`src/rtl/gray_capture_ctrl_if.sv`:
```
// gray_capture_ctrl_if
//   Bundles the sensor stream, capture control and converter-side outputs of
//   gray_capture_ctrl. Clock and reset stay plain ports on the module.
//   master : drives iSTART/iSTOP/iSKIP and the raw sensor stream
//   slave  : the capture controller, drives the registered pixel stream,
//            coordinates, frame counter and status
interface gray_capture_ctrl_if #(
    parameter int SKIP_W = 4
);
    logic              iSTART;
    logic              iSTOP;
    logic [SKIP_W-1:0] iSKIP;
    logic              iFVAL;
    logic              iLVAL;
    logic [11:0]       iDATA;
    logic [11:0]       oDATA;
    logic              oDVAL;
    logic [10:0]       oX_Cont;
    logic [10:0]       oY_Cont;
    logic [31:0]       oFrame_Cont;
    logic [1:0]        oState;
    logic              oBusy;

    modport master (
        output iSTART, iSTOP, iSKIP, iFVAL, iLVAL, iDATA,
        input  oDATA, oDVAL, oX_Cont, oY_Cont, oFrame_Cont, oState, oBusy
    );

    modport slave (
        input  iSTART, iSTOP, iSKIP, iFVAL, iLVAL, iDATA,
        output oDATA, oDVAL, oX_Cont, oY_Cont, oFrame_Cont, oState, oBusy
    );
endinterface

```
`src/rtl/gray_capture_ctrl.sv`:
```
// gray_capture_ctrl
//   Frame-level capture controller in front of the Bayer-to-gray converter.
//   Registers the raw sensor stream, arms/stops capture on frame boundaries,
//   decimates frames by iSKIP, and produces pixel X/Y plus data-valid.
// Ports:
//   iCLK  pixel clock
//   iRST  asynchronous active-low reset
//   bus   gray_capture_ctrl_if.slave
//         in : iSTART, iSTOP, iSKIP, iFVAL, iLVAL, iDATA
//         out: oDATA, oDVAL, oX_Cont, oY_Cont, oFrame_Cont, oState, oBusy
module gray_capture_ctrl #(
    parameter int COLS   = 1280,
    parameter int SKIP_W = 4
) (
    input  logic iCLK,
    input  logic iRST,
    gray_capture_ctrl_if.slave bus
);
    localparam logic [1:0] IDLE     = 2'd0;
    localparam logic [1:0] ARMED    = 2'd1;
    localparam logic [1:0] CAPTURE  = 2'd2;
    localparam logic [1:0] STOPPING = 2'd3;

    logic [1:0]        state;
    logic              fvalR, fvalPrev, lvalR;
    logic [11:0]       dataR;
    logic              frameEn;
    logic [SKIP_W-1:0] skipCnt;
    logic [10:0]       xCnt, yCnt;
    logic [31:0]       frameCnt;

    logic frameStart, frameEnd, inCap, dval;

    // Edges are taken on the registered FVAL so they line up with oDATA.
    assign frameStart = fvalR & ~fvalPrev;
    assign frameEnd   = ~fvalR & fvalPrev;
    assign inCap      = (state == CAPTURE) || (state == STOPPING);
    assign dval       = frameEn & fvalR & lvalR & inCap;

    always_ff @(posedge iCLK or negedge iRST) begin
        if (!iRST) begin
            state    <= IDLE;
            fvalR    <= 1'b0;
            fvalPrev <= 1'b0;
            lvalR    <= 1'b0;
            dataR    <= '0;
            frameEn  <= 1'b0;
            skipCnt  <= '0;
            xCnt     <= '0;
            yCnt     <= '0;
            frameCnt <= '0;
        end else begin
            fvalR    <= bus.iFVAL;
            fvalPrev <= fvalR;
            lvalR    <= bus.iLVAL;
            dataR    <= bus.iDATA;

            // iSTOP has priority over iSTART everywhere it matters.
            case (state)
                IDLE: begin
                    if (bus.iSTART && !bus.iSTOP) begin
                        state   <= ARMED;
                        skipCnt <= '0;
                    end
                end
                ARMED: begin
                    if (bus.iSTOP)
                        state <= IDLE;
                    else if (frameStart)
                        state <= CAPTURE;
                end
                CAPTURE: begin
                    // Mid-frame stop lets the current frame drain.
                    if (bus.iSTOP)
                        state <= fvalR ? STOPPING : IDLE;
                end
                default: begin
                    if (frameEnd)
                        state <= IDLE;
                end
            endcase

            // Decimation: first frame after arming always passes because
            // skipCnt is cleared on arm.
            if (frameStart && (state == ARMED || state == CAPTURE)) begin
                frameEn <= (skipCnt == '0);
                skipCnt <= (skipCnt == '0) ? bus.iSKIP : skipCnt - 1'b1;
            end else if (frameEnd) begin
                frameEn <= 1'b0;
            end

            // Coordinates describe the pixel currently on oDATA, then advance.
            if (frameStart) begin
                xCnt <= '0;
                yCnt <= '0;
            end else if (dval) begin
                if (xCnt == 11'(COLS - 1)) begin
                    xCnt <= '0;
                    if (yCnt != 11'd2047)
                        yCnt <= yCnt + 11'd1;
                end else begin
                    xCnt <= xCnt + 11'd1;
                end
            end

            if (frameEnd && frameEn && inCap)
                frameCnt <= frameCnt + 32'd1;
        end
    end

    assign bus.oDATA       = dataR;
    assign bus.oDVAL       = dval;
    assign bus.oX_Cont     = xCnt;
    assign bus.oY_Cont     = yCnt;
    assign bus.oFrame_Cont = frameCnt;
    assign bus.oState      = state;
    assign bus.oBusy       = (state != IDLE);
endmodule

```
`src/flat_wrapper.sv`:
```
// flat-port wrapper written by rule: the top's interface ports become plain ports
module gray_capture_ctrl_flat 
#(
    parameter int COLS   = 1280,
    parameter int SKIP_W = 4
)
  (iCLK, iRST, bus_iSTART, bus_iSTOP, bus_iSKIP, bus_iFVAL, bus_iLVAL, bus_iDATA, bus_oDATA, bus_oDVAL, bus_oX_Cont, bus_oY_Cont, bus_oFrame_Cont, bus_oState, bus_oBusy);
  gray_capture_ctrl_if #(.SKIP_W(SKIP_W)) bus_i ();
  input  logic iCLK;
  input  logic iRST;
  input wire logic [$bits(bus_i.iSTART)-1:0] bus_iSTART;
  input wire logic [$bits(bus_i.iSTOP)-1:0] bus_iSTOP;
  input wire logic [$bits(bus_i.iSKIP)-1:0] bus_iSKIP;
  input wire logic [$bits(bus_i.iFVAL)-1:0] bus_iFVAL;
  input wire logic [$bits(bus_i.iLVAL)-1:0] bus_iLVAL;
  input wire logic [$bits(bus_i.iDATA)-1:0] bus_iDATA;
  output wire logic [$bits(bus_i.oDATA)-1:0] bus_oDATA;
  output wire logic [$bits(bus_i.oDVAL)-1:0] bus_oDVAL;
  output wire logic [$bits(bus_i.oX_Cont)-1:0] bus_oX_Cont;
  output wire logic [$bits(bus_i.oY_Cont)-1:0] bus_oY_Cont;
  output wire logic [$bits(bus_i.oFrame_Cont)-1:0] bus_oFrame_Cont;
  output wire logic [$bits(bus_i.oState)-1:0] bus_oState;
  output wire logic [$bits(bus_i.oBusy)-1:0] bus_oBusy;
  assign bus_i.iSTART = bus_iSTART;
  assign bus_i.iSTOP = bus_iSTOP;
  assign bus_i.iSKIP = bus_iSKIP;
  assign bus_i.iFVAL = bus_iFVAL;
  assign bus_i.iLVAL = bus_iLVAL;
  assign bus_i.iDATA = bus_iDATA;
  assign bus_oDATA = bus_i.oDATA;
  assign bus_oDVAL = bus_i.oDVAL;
  assign bus_oX_Cont = bus_i.oX_Cont;
  assign bus_oY_Cont = bus_i.oY_Cont;
  assign bus_oFrame_Cont = bus_i.oFrame_Cont;
  assign bus_oState = bus_i.oState;
  assign bus_oBusy = bus_i.oBusy;
  gray_capture_ctrl #(.COLS(COLS), .SKIP_W(SKIP_W)) u_core (.iCLK(iCLK), .iRST(iRST), .bus(bus_i));
endmodule
```
`config.mk`:
```
export PLATFORM = asap7
export DESIGN_NAME = gray_capture_ctrl_flat
export DESIGN_NICKNAME = d
export VERILOG_FILES = /design/src/rtl/gray_capture_ctrl_if.sv /design/src/rtl/gray_capture_ctrl.sv /design/src/flat_wrapper.sv
export SDC_FILE = /design/constraint.sdc
export NUM_CORES = 1
export LEC_CHECK = 0
export BUFFER_PORTS_ARGS = -buffer_cell BUFx2_ASAP7_75t_R
export CAP_MARGIN = 15
export CORE_MARGIN = 2.5
export CORE_UTILIZATION = 45
export CORNER = TC
export CTS_CLUSTER_SIZE = 30
export DETAILED_ROUTE_END_ITERATION = 8
export PLACE_DENSITY = 0.79
export SLEW_MARGIN = 20
export SYNTH_ARGS = -nofsm -noshare
export SYNTH_HDL_FRONTEND = slang
export SYNTH_SLANG_ARGS = --single-unit
```
`constraint.sdc`:
```
# times in ps, capacitances in fF
create_clock -name iCLK -period 640 [get_ports iCLK]
set_input_delay 64 -clock iCLK [delete_from_list [all_inputs] [get_ports iCLK]]
set_output_delay 64 -clock iCLK [all_outputs]
set_load 2 [all_outputs]
```
==> impl_metrics.csv, run 1 <==
group,metric,value,unit
timing,min_period,365,ps
placed_design,dp_hpwl,918,um
clock_network,cts_setup_buffers,0,
global_routing,grt_pass1_vias,3681,
floorplan,ios,92,
pwr,ir_worst_vdd,2.03,mV
routing,drtAntennaViolNets,0,
critical_path,startpoint_type,"flip-flop",
floorplan,die_w,16.0,um
floorplan,die_h,16.0,um
timing,rsz0062_at_grt,"false",
layout,drive_gt1_frac,0.325,
synthesis,yosysMostFrequentCell,"DFFASRHQNx1",
synthesis,synthCells,365,
routing,m4_length,140,um
pwr,p_leak,51.3,nW
clock_network,cts_inserted_buffers,9,
clock_network,insertion_delay,65,ps
timing,finalHoldViolations,0,
clock_network,root_buffer,"BUFx4",
critical_path,crit_fanout,11,
timing,slew_headroom,0.565,
pwr,pwr-share-comb,0.264,
global_routing,overflow,0,
clock_network,ctsHtreeMaxLevel,3,
synthesis,postSynth.asyncResetShare,1.00,
floorplan,core,118,um2
critical_path,cp-end-kind,"flip-flop",
pwr,power.total,0.000287,W
synthesis,yosys-top-cells-count,"76 x DFFASRHQNx1, 75 x INVx1, 34 x OR3x1, 29 x XNOR2x2, 22 x OR4x1",
timing,worst_pin_slew,139,ps
global_routing,grt_max_degree,77,
timing,fmax,2740,MHz
routing,first_pass_iters,4,
synthesis,ys_ff_latch,76,
pwr,p_switching,0.000114,W
synthesis,yosys_warnings,1,
critical_path,crit_chain,"OR4x1, OR2x2, OAI21x1, AND3x1, OA21x2",
timing,skew,5.11,ps
critical_path,crit_slowest_cell,"DFFASRHQNx1",
synthesis,synth_top_area_cell,"DFFASRHQNx1",
layout,nNetsFinal,574,
clock_network,clk_pin_slew_worst_paths,28,ps
pwr,power_density,4110,mW/mm2
global_routing,grt_pass1_wl,1.87,mm
pwr,p_int,0.000173,W
layout,diodes,0,
timing,maxSlewViolCount,0,
pwr,switching_share,0.398,
floorplan,initial_core_util,0.462,
status,status,"finished, final reports clean",
timing,setup_tns,0,ps
timing,finalCritPeriodShare,0.571,
synthesis,synth_cell_types,30,
pwr,seqPwrFrac,0.424,
synthesis,ys.flop_type,"DFFASRHQNx1",
synthesis,synth_area_leaders,"DFFASRHQNx1 53%, XNOR2x2 8.5%, INVx1 6.0%, OR3x1 5.4%, OR4x1 4.1%",
global_routing,grt.total_usage,0.0552,
synthesis,yosysTopAreaCellShare,0.526,
routing,avgRoutedWirePerCell,1.85,um
layout,areaGrowthSynthToFinish,27.3,%
timing,finalSetupViolations,0,
worst_hold_path,hold_path_class,"input pin to flip-flop",
clock_network,cts.sinks,76,
routing,drt_iter0_drc,180,
critical_path,slowest_delay,100,ps
routing,dr_wl_m3,544,um
critical_path,cp.required,687,ps
clock_network,tritoncts,"done",
synthesis,ys_seq_area_frac,0.526,
routing,totalWireLength,1.18,mm
routing,vias_per_cell,6.09,
routing,drc_errors,0,
routing,num_vias,3882,
pwr,p_clk_frac,0.312,
placed_design,numPortBuffers,91,
synthesis,syn_area_per_cell,0.150,um2
synthesis,mappedNetlistArea,54.7,um2
critical_path,cp.arrival,413,ps
floorplan,rows,40,
clock_network,clockBufferDepth,2,
floorplan,die_area,257,um2
critical_path,worstSetupPathType,"flip-flop to flip-flop",
routing,route.layer.m2.wl,434,um
placed_design,place.gp.congestion,0.539,
flow_run,maxCapViolations,0,
## final timing paths
path	from	to	slack (ps)	cells past startpoint
worst min-delay path	bus_iSTOP	u_core.bus.oState[1]	10	2
max in group asynchronous	iRST	u_core.lvalR	525	4
worst max-delay path	u_core.bus.oState[1]	u_core.bus.oY_Cont[0]	275	5
worst min register to register	u_core.skipCnt[1]	u_core.skipCnt[1]	61	1
min in group asynchronous	iRST	u_core.bus.oFrame_Cont[17]	11	2
worst max register to register	u_core.bus.oState[1]	u_core.bus.oY_Cont[0]	275	5
## power by group through the flow
stage / clock network (W) / logic (W) / registers [W]
2_1_floorplan: 0 / 0.0000600 / 0.000119
3_3_place_gp: 0 / 0.0000726 / 0.000124
3_5_place_dp: 0 / 0.0000737 / 0.000125
4_1_cts: 0.0000912 / 0.0000752 / 0.000122
5_1_grt: 0.0000959 / 0.0000804 / 0.000123
6_report: 0.0000894 / 0.0000757 / 0.000122
## stage by stage
step	worst slack [ps]	util	hold WS [ps]	cells	area (um2)
3_3_place_gp	285	0.561	60.9	605	66.4
2_1_floorplan	304	-	42.8	440	58.0
4_1_cts	276	0.583	8.05	635	69.1
6_report	275	0.589	10.1	637	69.7
5_1_grt	265	0.589	7.02	637	69.7
3_5_place_dp	282	0.561	62.3	605	66.4
## logic make-up (layout without fill, tap and decap cells)
logic type,after synthesis,in the layout,synth area share
other,1,76,0.000799
AOI/OAI and AO/OA,50,50,0.0956
DFF,76,76,0.526
xor gates and xnor gates,32,32,0.0945
buffers and inverters,83,200,0.0735
and+or+nand+nor,123,123,0.209
## layer usage
| metal | part of all wire | vias to the layer above | global-route usage |
|---|---|---|---|
| M5 | 0.048 | 0 | 0.0206 |
| M3 | 0.46 | 220 | 0.104 |
| M1 | - | 1488 | - |
| M4 | 0.12 | 56 | 0.0320 |
| M2 | 0.37 | 2118 | 0.115 |
| M7 | 0 | - | 0 |
| M6 | 0 | 0 | 0 |
## placed cells by master, fill, tap and decap left out, types with 2 or more instances in the layout
master / synthesis / layout
AOI21x1: 8 / 8
BUFx16f: 0 / 2
AND3x1: 12 / 12
OR3x1: 34 / 34
OR5x1: 6 / 6
INVx3: 0 / 2
OR4x2: 2 / 2
OAI21x1: 8 / 8
OAI22x1: 2 / 2
OA21x2: 6 / 6
TIEHIx1: 1 / 76
BUFx4: 0 / 9
OR2x2: 3 / 3
OR4x1: 22 / 22
AND2x2: 14 / 14
NAND2x1: 11 / 11
INVx6: 0 / 3
BUFx2: 3 / 105
AND4x1: 3 / 3
AO21x1: 21 / 21
INVx1: 75 / 75
OA211x2: 2 / 2
XNOR2x1: 3 / 3
DFFASRHQNx1: 76 / 76
XNOR2x2: 29 / 29
NOR2x1: 14 / 14
## repair_timing
| item | 4_1_cts | 5_1_grt |
|---|---|---|
| endpoints found under the setup margin | 0 | 0 |
| hold buffers | 14 | 0 |
| endpoints found under the hold margin | 14 | 0 |
| resized for setup | 0 | 0 |
## registers in the layout, indices dropped and copies added (netlist names)
register                flops
u_core.bus.oState           2
u_core.fvalPrev             1
u_core.fvalR                1
u_core.bus.oX_Cont         11
u_core.lvalR                1
u_core.bus.oDATA           12
u_core.bus.oY_Cont         11
u_core.bus.oFrame_Cont     32
u_core.frameEn              1
u_core.skipCnt              4
## critical path, delay by kind of cell (launching register included)
kind / cells / cell delay (ps)
AOI/OAI and AO/OA: 2 / 82
DFF: 1 / 100
and+or+nand+nor: 3 / 161
## area by class of cell
type / count / area, um2
tie: 76 / 3.32
clock buffer: 9 / 0.919
clock inverter: 7 / 0.729
multi-input combinational: 205 / 21.9
sequential: 76 / 28.8
timing repair buffer: 108 / 8.38
inverter: 76 / 3.34
fill: 617 / 48.7
tap: 80 / 2.33
Power figures use the tool's default switching activity.
==> run 2: changes to the inputs <==
Settings changed: PLACE_DENSITY 0.79 to 0.82.
Clock period 640 ps to 300 ps, I/O delays scaled along.
==> impl_metrics.csv, run 2 (synthesized netlist as in run 1, its figures left out) <==
group,metric,value,unit
status,status,"finished, violations left",
status,violations,"negative setup slack",
timing,maxSlewViolCount,0,
layout,fin_cells,711,
floorplan,die_h,16.0,um
timing,fmax,3210,MHz
clock_network,cts_inserted_buffers,9,
placed_design,place.gp.congestion,0.530,
worst_hold_path,hold_path_depth,4,
timing,finalCritPeriodShare,1.04,
global_routing,overflow,0,
routing,totalWireLength,1.27,mm
critical_path,crit_fanout,4,
floorplan,die_area,257,um2
placed_design,dp_slack,-8.37,ps
floorplan,core,118,um2
pwr,p_leak,61.1,nW
timing,skew,4.17,ps
routing,drtAntennaViolNets,0,
critical_path,cp-end-kind,"flip-flop",
pwr,power_density,8430,mW/mm2
timing,worst_pin_slew,137,ps
flow_run,maxCapViolations,0,
floorplan,die_w,16.0,um
critical_path,cp.arrival,358,ps
clock_network,root_buffer,"BUFx4",
layout,filler_cell_count,566,
global_routing,grt_pass1_wl,2.04,mm
layout,drive_gt1_frac,0.407,
routing,num_vias,4242,
floorplan,initial_core_util,0.462,
critical_path,startpoint_type,"flip-flop",
clock_network,ctsHtreeMaxLevel,3,
layout,layout_common_cells,"140 x BUFx2, 76 x DFFASRHQNx1, 76 x TIEHIx1",
critical_path,reg2reg_depth,6,
layout,largest_register_ffs,32,
timing,finalSetupViolations,4,
timing,finalHoldViolations,0,
layout,fin_util,0.639,
clock_network,clockBufferDepth,2,
clock_network,tritoncts,"done",
floorplan,rows,40,
pwr,ir_worst_vdd,3.85,mV
worst_hold_path,hold_path_class,"input pin to flip-flop",
timing,rsz0062_at_grt,"true",
timing,min_period,311,ps
floorplan,ios,92,
routing,drc_errors,0,
layout,diodes,0,
routing,first_pass_iters,3,
global_routing,grt.total_usage,0.0596,
critical_path,cp.required,347,ps
timing,hold-worst-slack,4.38,ps
global_routing,grt_pass1_vias,4073,
global_routing,grt_max_degree,48,
critical_path,worstSetupPathType,"flip-flop to flip-flop",
layout,final_common_cell,"BUFx2",
clock_network,insertion_delay,64,ps
placed_design,numPortBuffers,91,
layout,areaGrowthSynthToFinish,38.2,%
clock_network,cts.sinks,76,
routing,vias_per_cell,5.97,
timing,slew_headroom,0.573,
routing,avgRoutedWirePerCell,1.78,um
routing,drt_iter0_drc,84,
placed_design,dp_hpwl,991,um
layout,nNetsFinal,648,
clock_network,clk_pin_slew_worst_paths,25,ps
placed_design,place_inst,645,
timing,setup_ws,-11.1,ps
timing,setup_tns,-25.7,ps
run 2: cell types whose count changed in the layout (fill, tap and decap cells not counted), moves of 2 or more:
| cell | previous run | this run |
|---|---|---|
| INVx4 | 1 | 3 |
| BUFx3 | 1 | 40 |
| BUFx16f | 2 | 0 |
| BUFx10 | 0 | 2 |
| BUFx2 | 105 | 140 |
run 2: cell type report:
type / count / area, um2 / area share
Sequential cell: 76 / 28.8 / 0.381
Multi-Input combinational cell: 205 / 22.1 / 0.292
Timing Repair Buffer: 182 / 14.1 / 0.186
Inverter: 76 / 3.34 / 0.0441
Tie cell: 76 / 3.32 / 0.0439
Tap cell: 80 / 2.33 / 0.0308
Clock buffer: 10 / 1.12 / 0.0148
Clock inverter: 6 / 0.569 / 0.00752
run 2: timing repair:
| action | in CTS | in global routing |
|---|---|---|
| endpoints found under the hold margin | 47 | 0 |
| resized for setup | 1 | 1 |
| pin swaps | 4 | 10 |
| setup endpoints to repair | 12 | 28 |
| hold buffers | 49 | 0 |
| setup buffers | 1 | 0 |
run 2: worst paths after layout:
path / from / end / slack [ps]
min in group asynchronous: iRST / u_core.bus.oFrame_Cont[18] / 13
max: u_core.bus.oFrame_Cont[4] / u_core.bus.oFrame_Cont[30] / -11
max reg2reg: u_core.bus.oFrame_Cont[4] / u_core.bus.oFrame_Cont[30] / -11
max in group asynchronous: iRST / u_core.bus.oX_Cont[1] / 179
min: bus_iSKIP[1] / u_core.skipCnt[1] / 4
min reg2reg: u_core.skipCnt[1] / u_core.skipCnt[1] / 63
run 2: stage by stage:
step,total power (W),cell area [um2]
global placement,0.000434,70.2
CTS,0.000640,75.6
global route,0.000662,75.6
detailed placement,0.000438,70.2
finish,0.000637,75.6
floorplan,0.000384,58.3
run 2: power by group:
part	switching [W]	total [W]	internal (W)
Combinational	0.000104	0.000193	0.0000894
Clock	0.000117	0.000196	0.0000789
Sequential	0.0000237	0.000248	0.000225
run 2: per-layer routing:
metal	track usage	vias up	wire (um)
M3	0.119	253	614
M7	0	-	0
M1	-	1636	-
M6	0	0	0
M2	0.127	2303	461
M4	0.0249	50	143
M5	0.0182	0	47
run 2: worst max-delay path, stage by stage, from the launching register on:
cell and delay (ps):
DFFASRHQNx1 63, OR4x1 40, OR5x1 48, BUFx3 26, OR5x1 48, OR4x1 40
XNOR2x2 30
==> run 3: changes to the inputs <==
Settings changed: PLACE_DENSITY 0.82 to 0.79.
Clock period 300 ps to 375 ps, I/O delays scaled along.
==> impl_metrics.csv, run 3 (synthesized netlist as in run 1, its figures left out) <==
group,metric,value,unit
placed_design,place_inst,610,
timing,skew,4.63,ps
pwr,power_density,6920,mW/mm2
global_routing,grt_max_degree,45,
placed_design,dp_hpwl,937,um
timing,setup_ws,32.0,ps
pwr,switching_share,0.399,
global_routing,overflow,0,
clock_network,cts_resized,0,
layout,multiInputGateArea,21.9,um2
layout,drive_gt1_frac,0.361,
routing,first_pass_iters,2,
clock_network,clockBufferDepth,2,
pwr,p_leak,53.1,nW
clock_network,tritoncts,"done",
critical_path,path_buf_inv,1,
routing,drc_errors,0,
timing,min_period,343,ps
critical_path,cp.required,423,ps
routing,totalWireLength,1.21,mm
timing,finalHoldViolations,0,
pwr,seqPwrFrac,0.410,
layout,areaGrowthSynthToFinish,31.2,%
floorplan,rows,40,
timing,worst_pin_slew,155,ps
worst_hold_path,hold_path_depth,3,
routing,drt_iter0_drc,104,
layout,largest_register_ffs,32,
clock_network,root_buffer,"BUFx4",
critical_path,cp-end-kind,"flip-flop",
routing,vias_per_cell,6.13,
timing,fmax,2920,MHz
critical_path,cp.depth,6,
placed_design,dp_slack,37.5,ps
floorplan,die_area,257,um2
timing,setup_tns,0,ps
routing,drtAntennaViolNets,0,
global_routing,grt.total_usage,0.0568,
layout,filler_cell_count,612,
layout,layout_common_cells,"133 x BUFx2, 76 x DFFASRHQNx1, 76 x TIEHIx1",
pwr,p_switching,0.000198,W
flow_run,maxCapViolations,0,
layout,fin_cells,668,
layout,diodes,0,
status,status,"finished, final reports clean",
layout,seqCellArea,28.8,um2
floorplan,die_w,16.0,um
timing,slew_headroom,0.517,
critical_path,path_delay_family,"simple AND/OR/NAND/NOR gates",
critical_path,reg2reg_depth,6,
layout,nNetsFinal,605,
timing,finalSetupViolations,0,
routing,avgRoutedWirePerCell,1.82,um
critical_path,crit_fanout,6,
critical_path,worstSetupPathType,"flip-flop to flip-flop",
timing,finalCritPeriodShare,0.915,
placed_design,numPortBuffers,91,
worst_hold_path,hold_path_class,"input pin to flip-flop",
pwr,ir_worst_vdd,4.33,mV
critical_path,cp.arrival,391,ps
clock_network,cts.sinks,76,
floorplan,initial_core_util,0.462,
critical_path,cp_common_cell,"OR4x1",
clock_network,clk_pin_slew_worst_paths,27,ps
timing,rsz0062_at_grt,"false",
clock_network,insertion_delay,65,ps
layout,final_common_cell,"BUFx2",
global_routing,grt_pass1_vias,3803,
critical_path,crit_chain,"OR4x1, OR5x1, BUFx3, OR3x1, OR4x1, XNOR2x2",
placed_design,place.gp.congestion,0.535,
critical_path,startpoint_type,"flip-flop",
floorplan,core,118,um2
pwr,p_clk_frac,0.309,
timing,hold-worst-slack,2.89,ps
timing,maxSlewViolCount,0,
floorplan,ios,92,
critical_path,crit_slowest_cell,"DFFASRHQNx1",
clock_network,ctsHtreeMaxLevel,3,
floorplan,die_h,16.0,um
routing,num_vias,4097,
global_routing,grt_pass1_wl,1.92,mm
pwr,p_int,0.000299,W
clock_network,cts_inserted_buffers,9,
pwr,pwr-share-comb,0.280,
critical_path,slowest_delay,79,ps
==> run 3: per-layer routing <==
metal | track usage | routed length, um
M6 | 0 | 0
M4 | 0.0324 | 158
M5 | 0.0197 | 50
M7 | 0 | 0
M3 | 0.105 | 572
M2 | 0.122 | 431
==> run 3: power groups by stage <==
stage                     clock network [W]  logic [W]  registers, W
after detailed placement                  0   0.000133      0.000208
after floorplan                           0   0.000102      0.000202
after CTS                          0.000156   0.000139      0.000204
after global routing               0.000163   0.000148      0.000206
after global placement                    0   0.000131      0.000208
final                              0.000154   0.000139      0.000204
==> run 3: through the flow <==
stage                      util  area, um2  total power [W]
final                     0.607       71.8         0.000497
after CTS                 0.600       71.1         0.000498
after floorplan               -       58.0         0.000305
after global routing      0.607       71.8         0.000517
after global placement    0.565       66.9         0.000339
after detailed placement  0.565       66.9         0.000341
==> run 3: cell type report <==
type / instances / area share
clock buffers: 9 / 0.0128
clock inverters: 7 / 0.0130
inverters: 76 / 0.0465
well taps: 80 / 0.0325
repair buffers: 139 / 0.143
multi-input cells: 205 / 0.305
flip-flops and latches: 76 / 0.401
tie cells: 76 / 0.0463
==> run 3: final timing paths <==
check                                                from                         end  slack, ps
worst max-delay path            u_core.bus.oFrame_Cont[3]  u_core.bus.oFrame_Cont[20]         32
worst min-delay path                         bus_iSKIP[3]           u_core.skipCnt[3]          3
worst max register to register  u_core.bus.oFrame_Cont[3]  u_core.bus.oFrame_Cont[20]         32
worst min register to register          u_core.skipCnt[1]           u_core.skipCnt[1]         61
max in group asynchronous                            iRST         u_core.bus.oDATA[7]        255
min in group asynchronous                            iRST       u_core.bus.oY_Cont[3]          6
==> run 3: tightest hold or removal path: stages <==
cell and delay (ps):
BUFx2 15, AND4x1 15, AO21x1 17
==> run 3: what timing repair did <==
item,CTS,global route
hold buffers,32,10
setup buffers,0,0
hold endpoints to repair,48,10
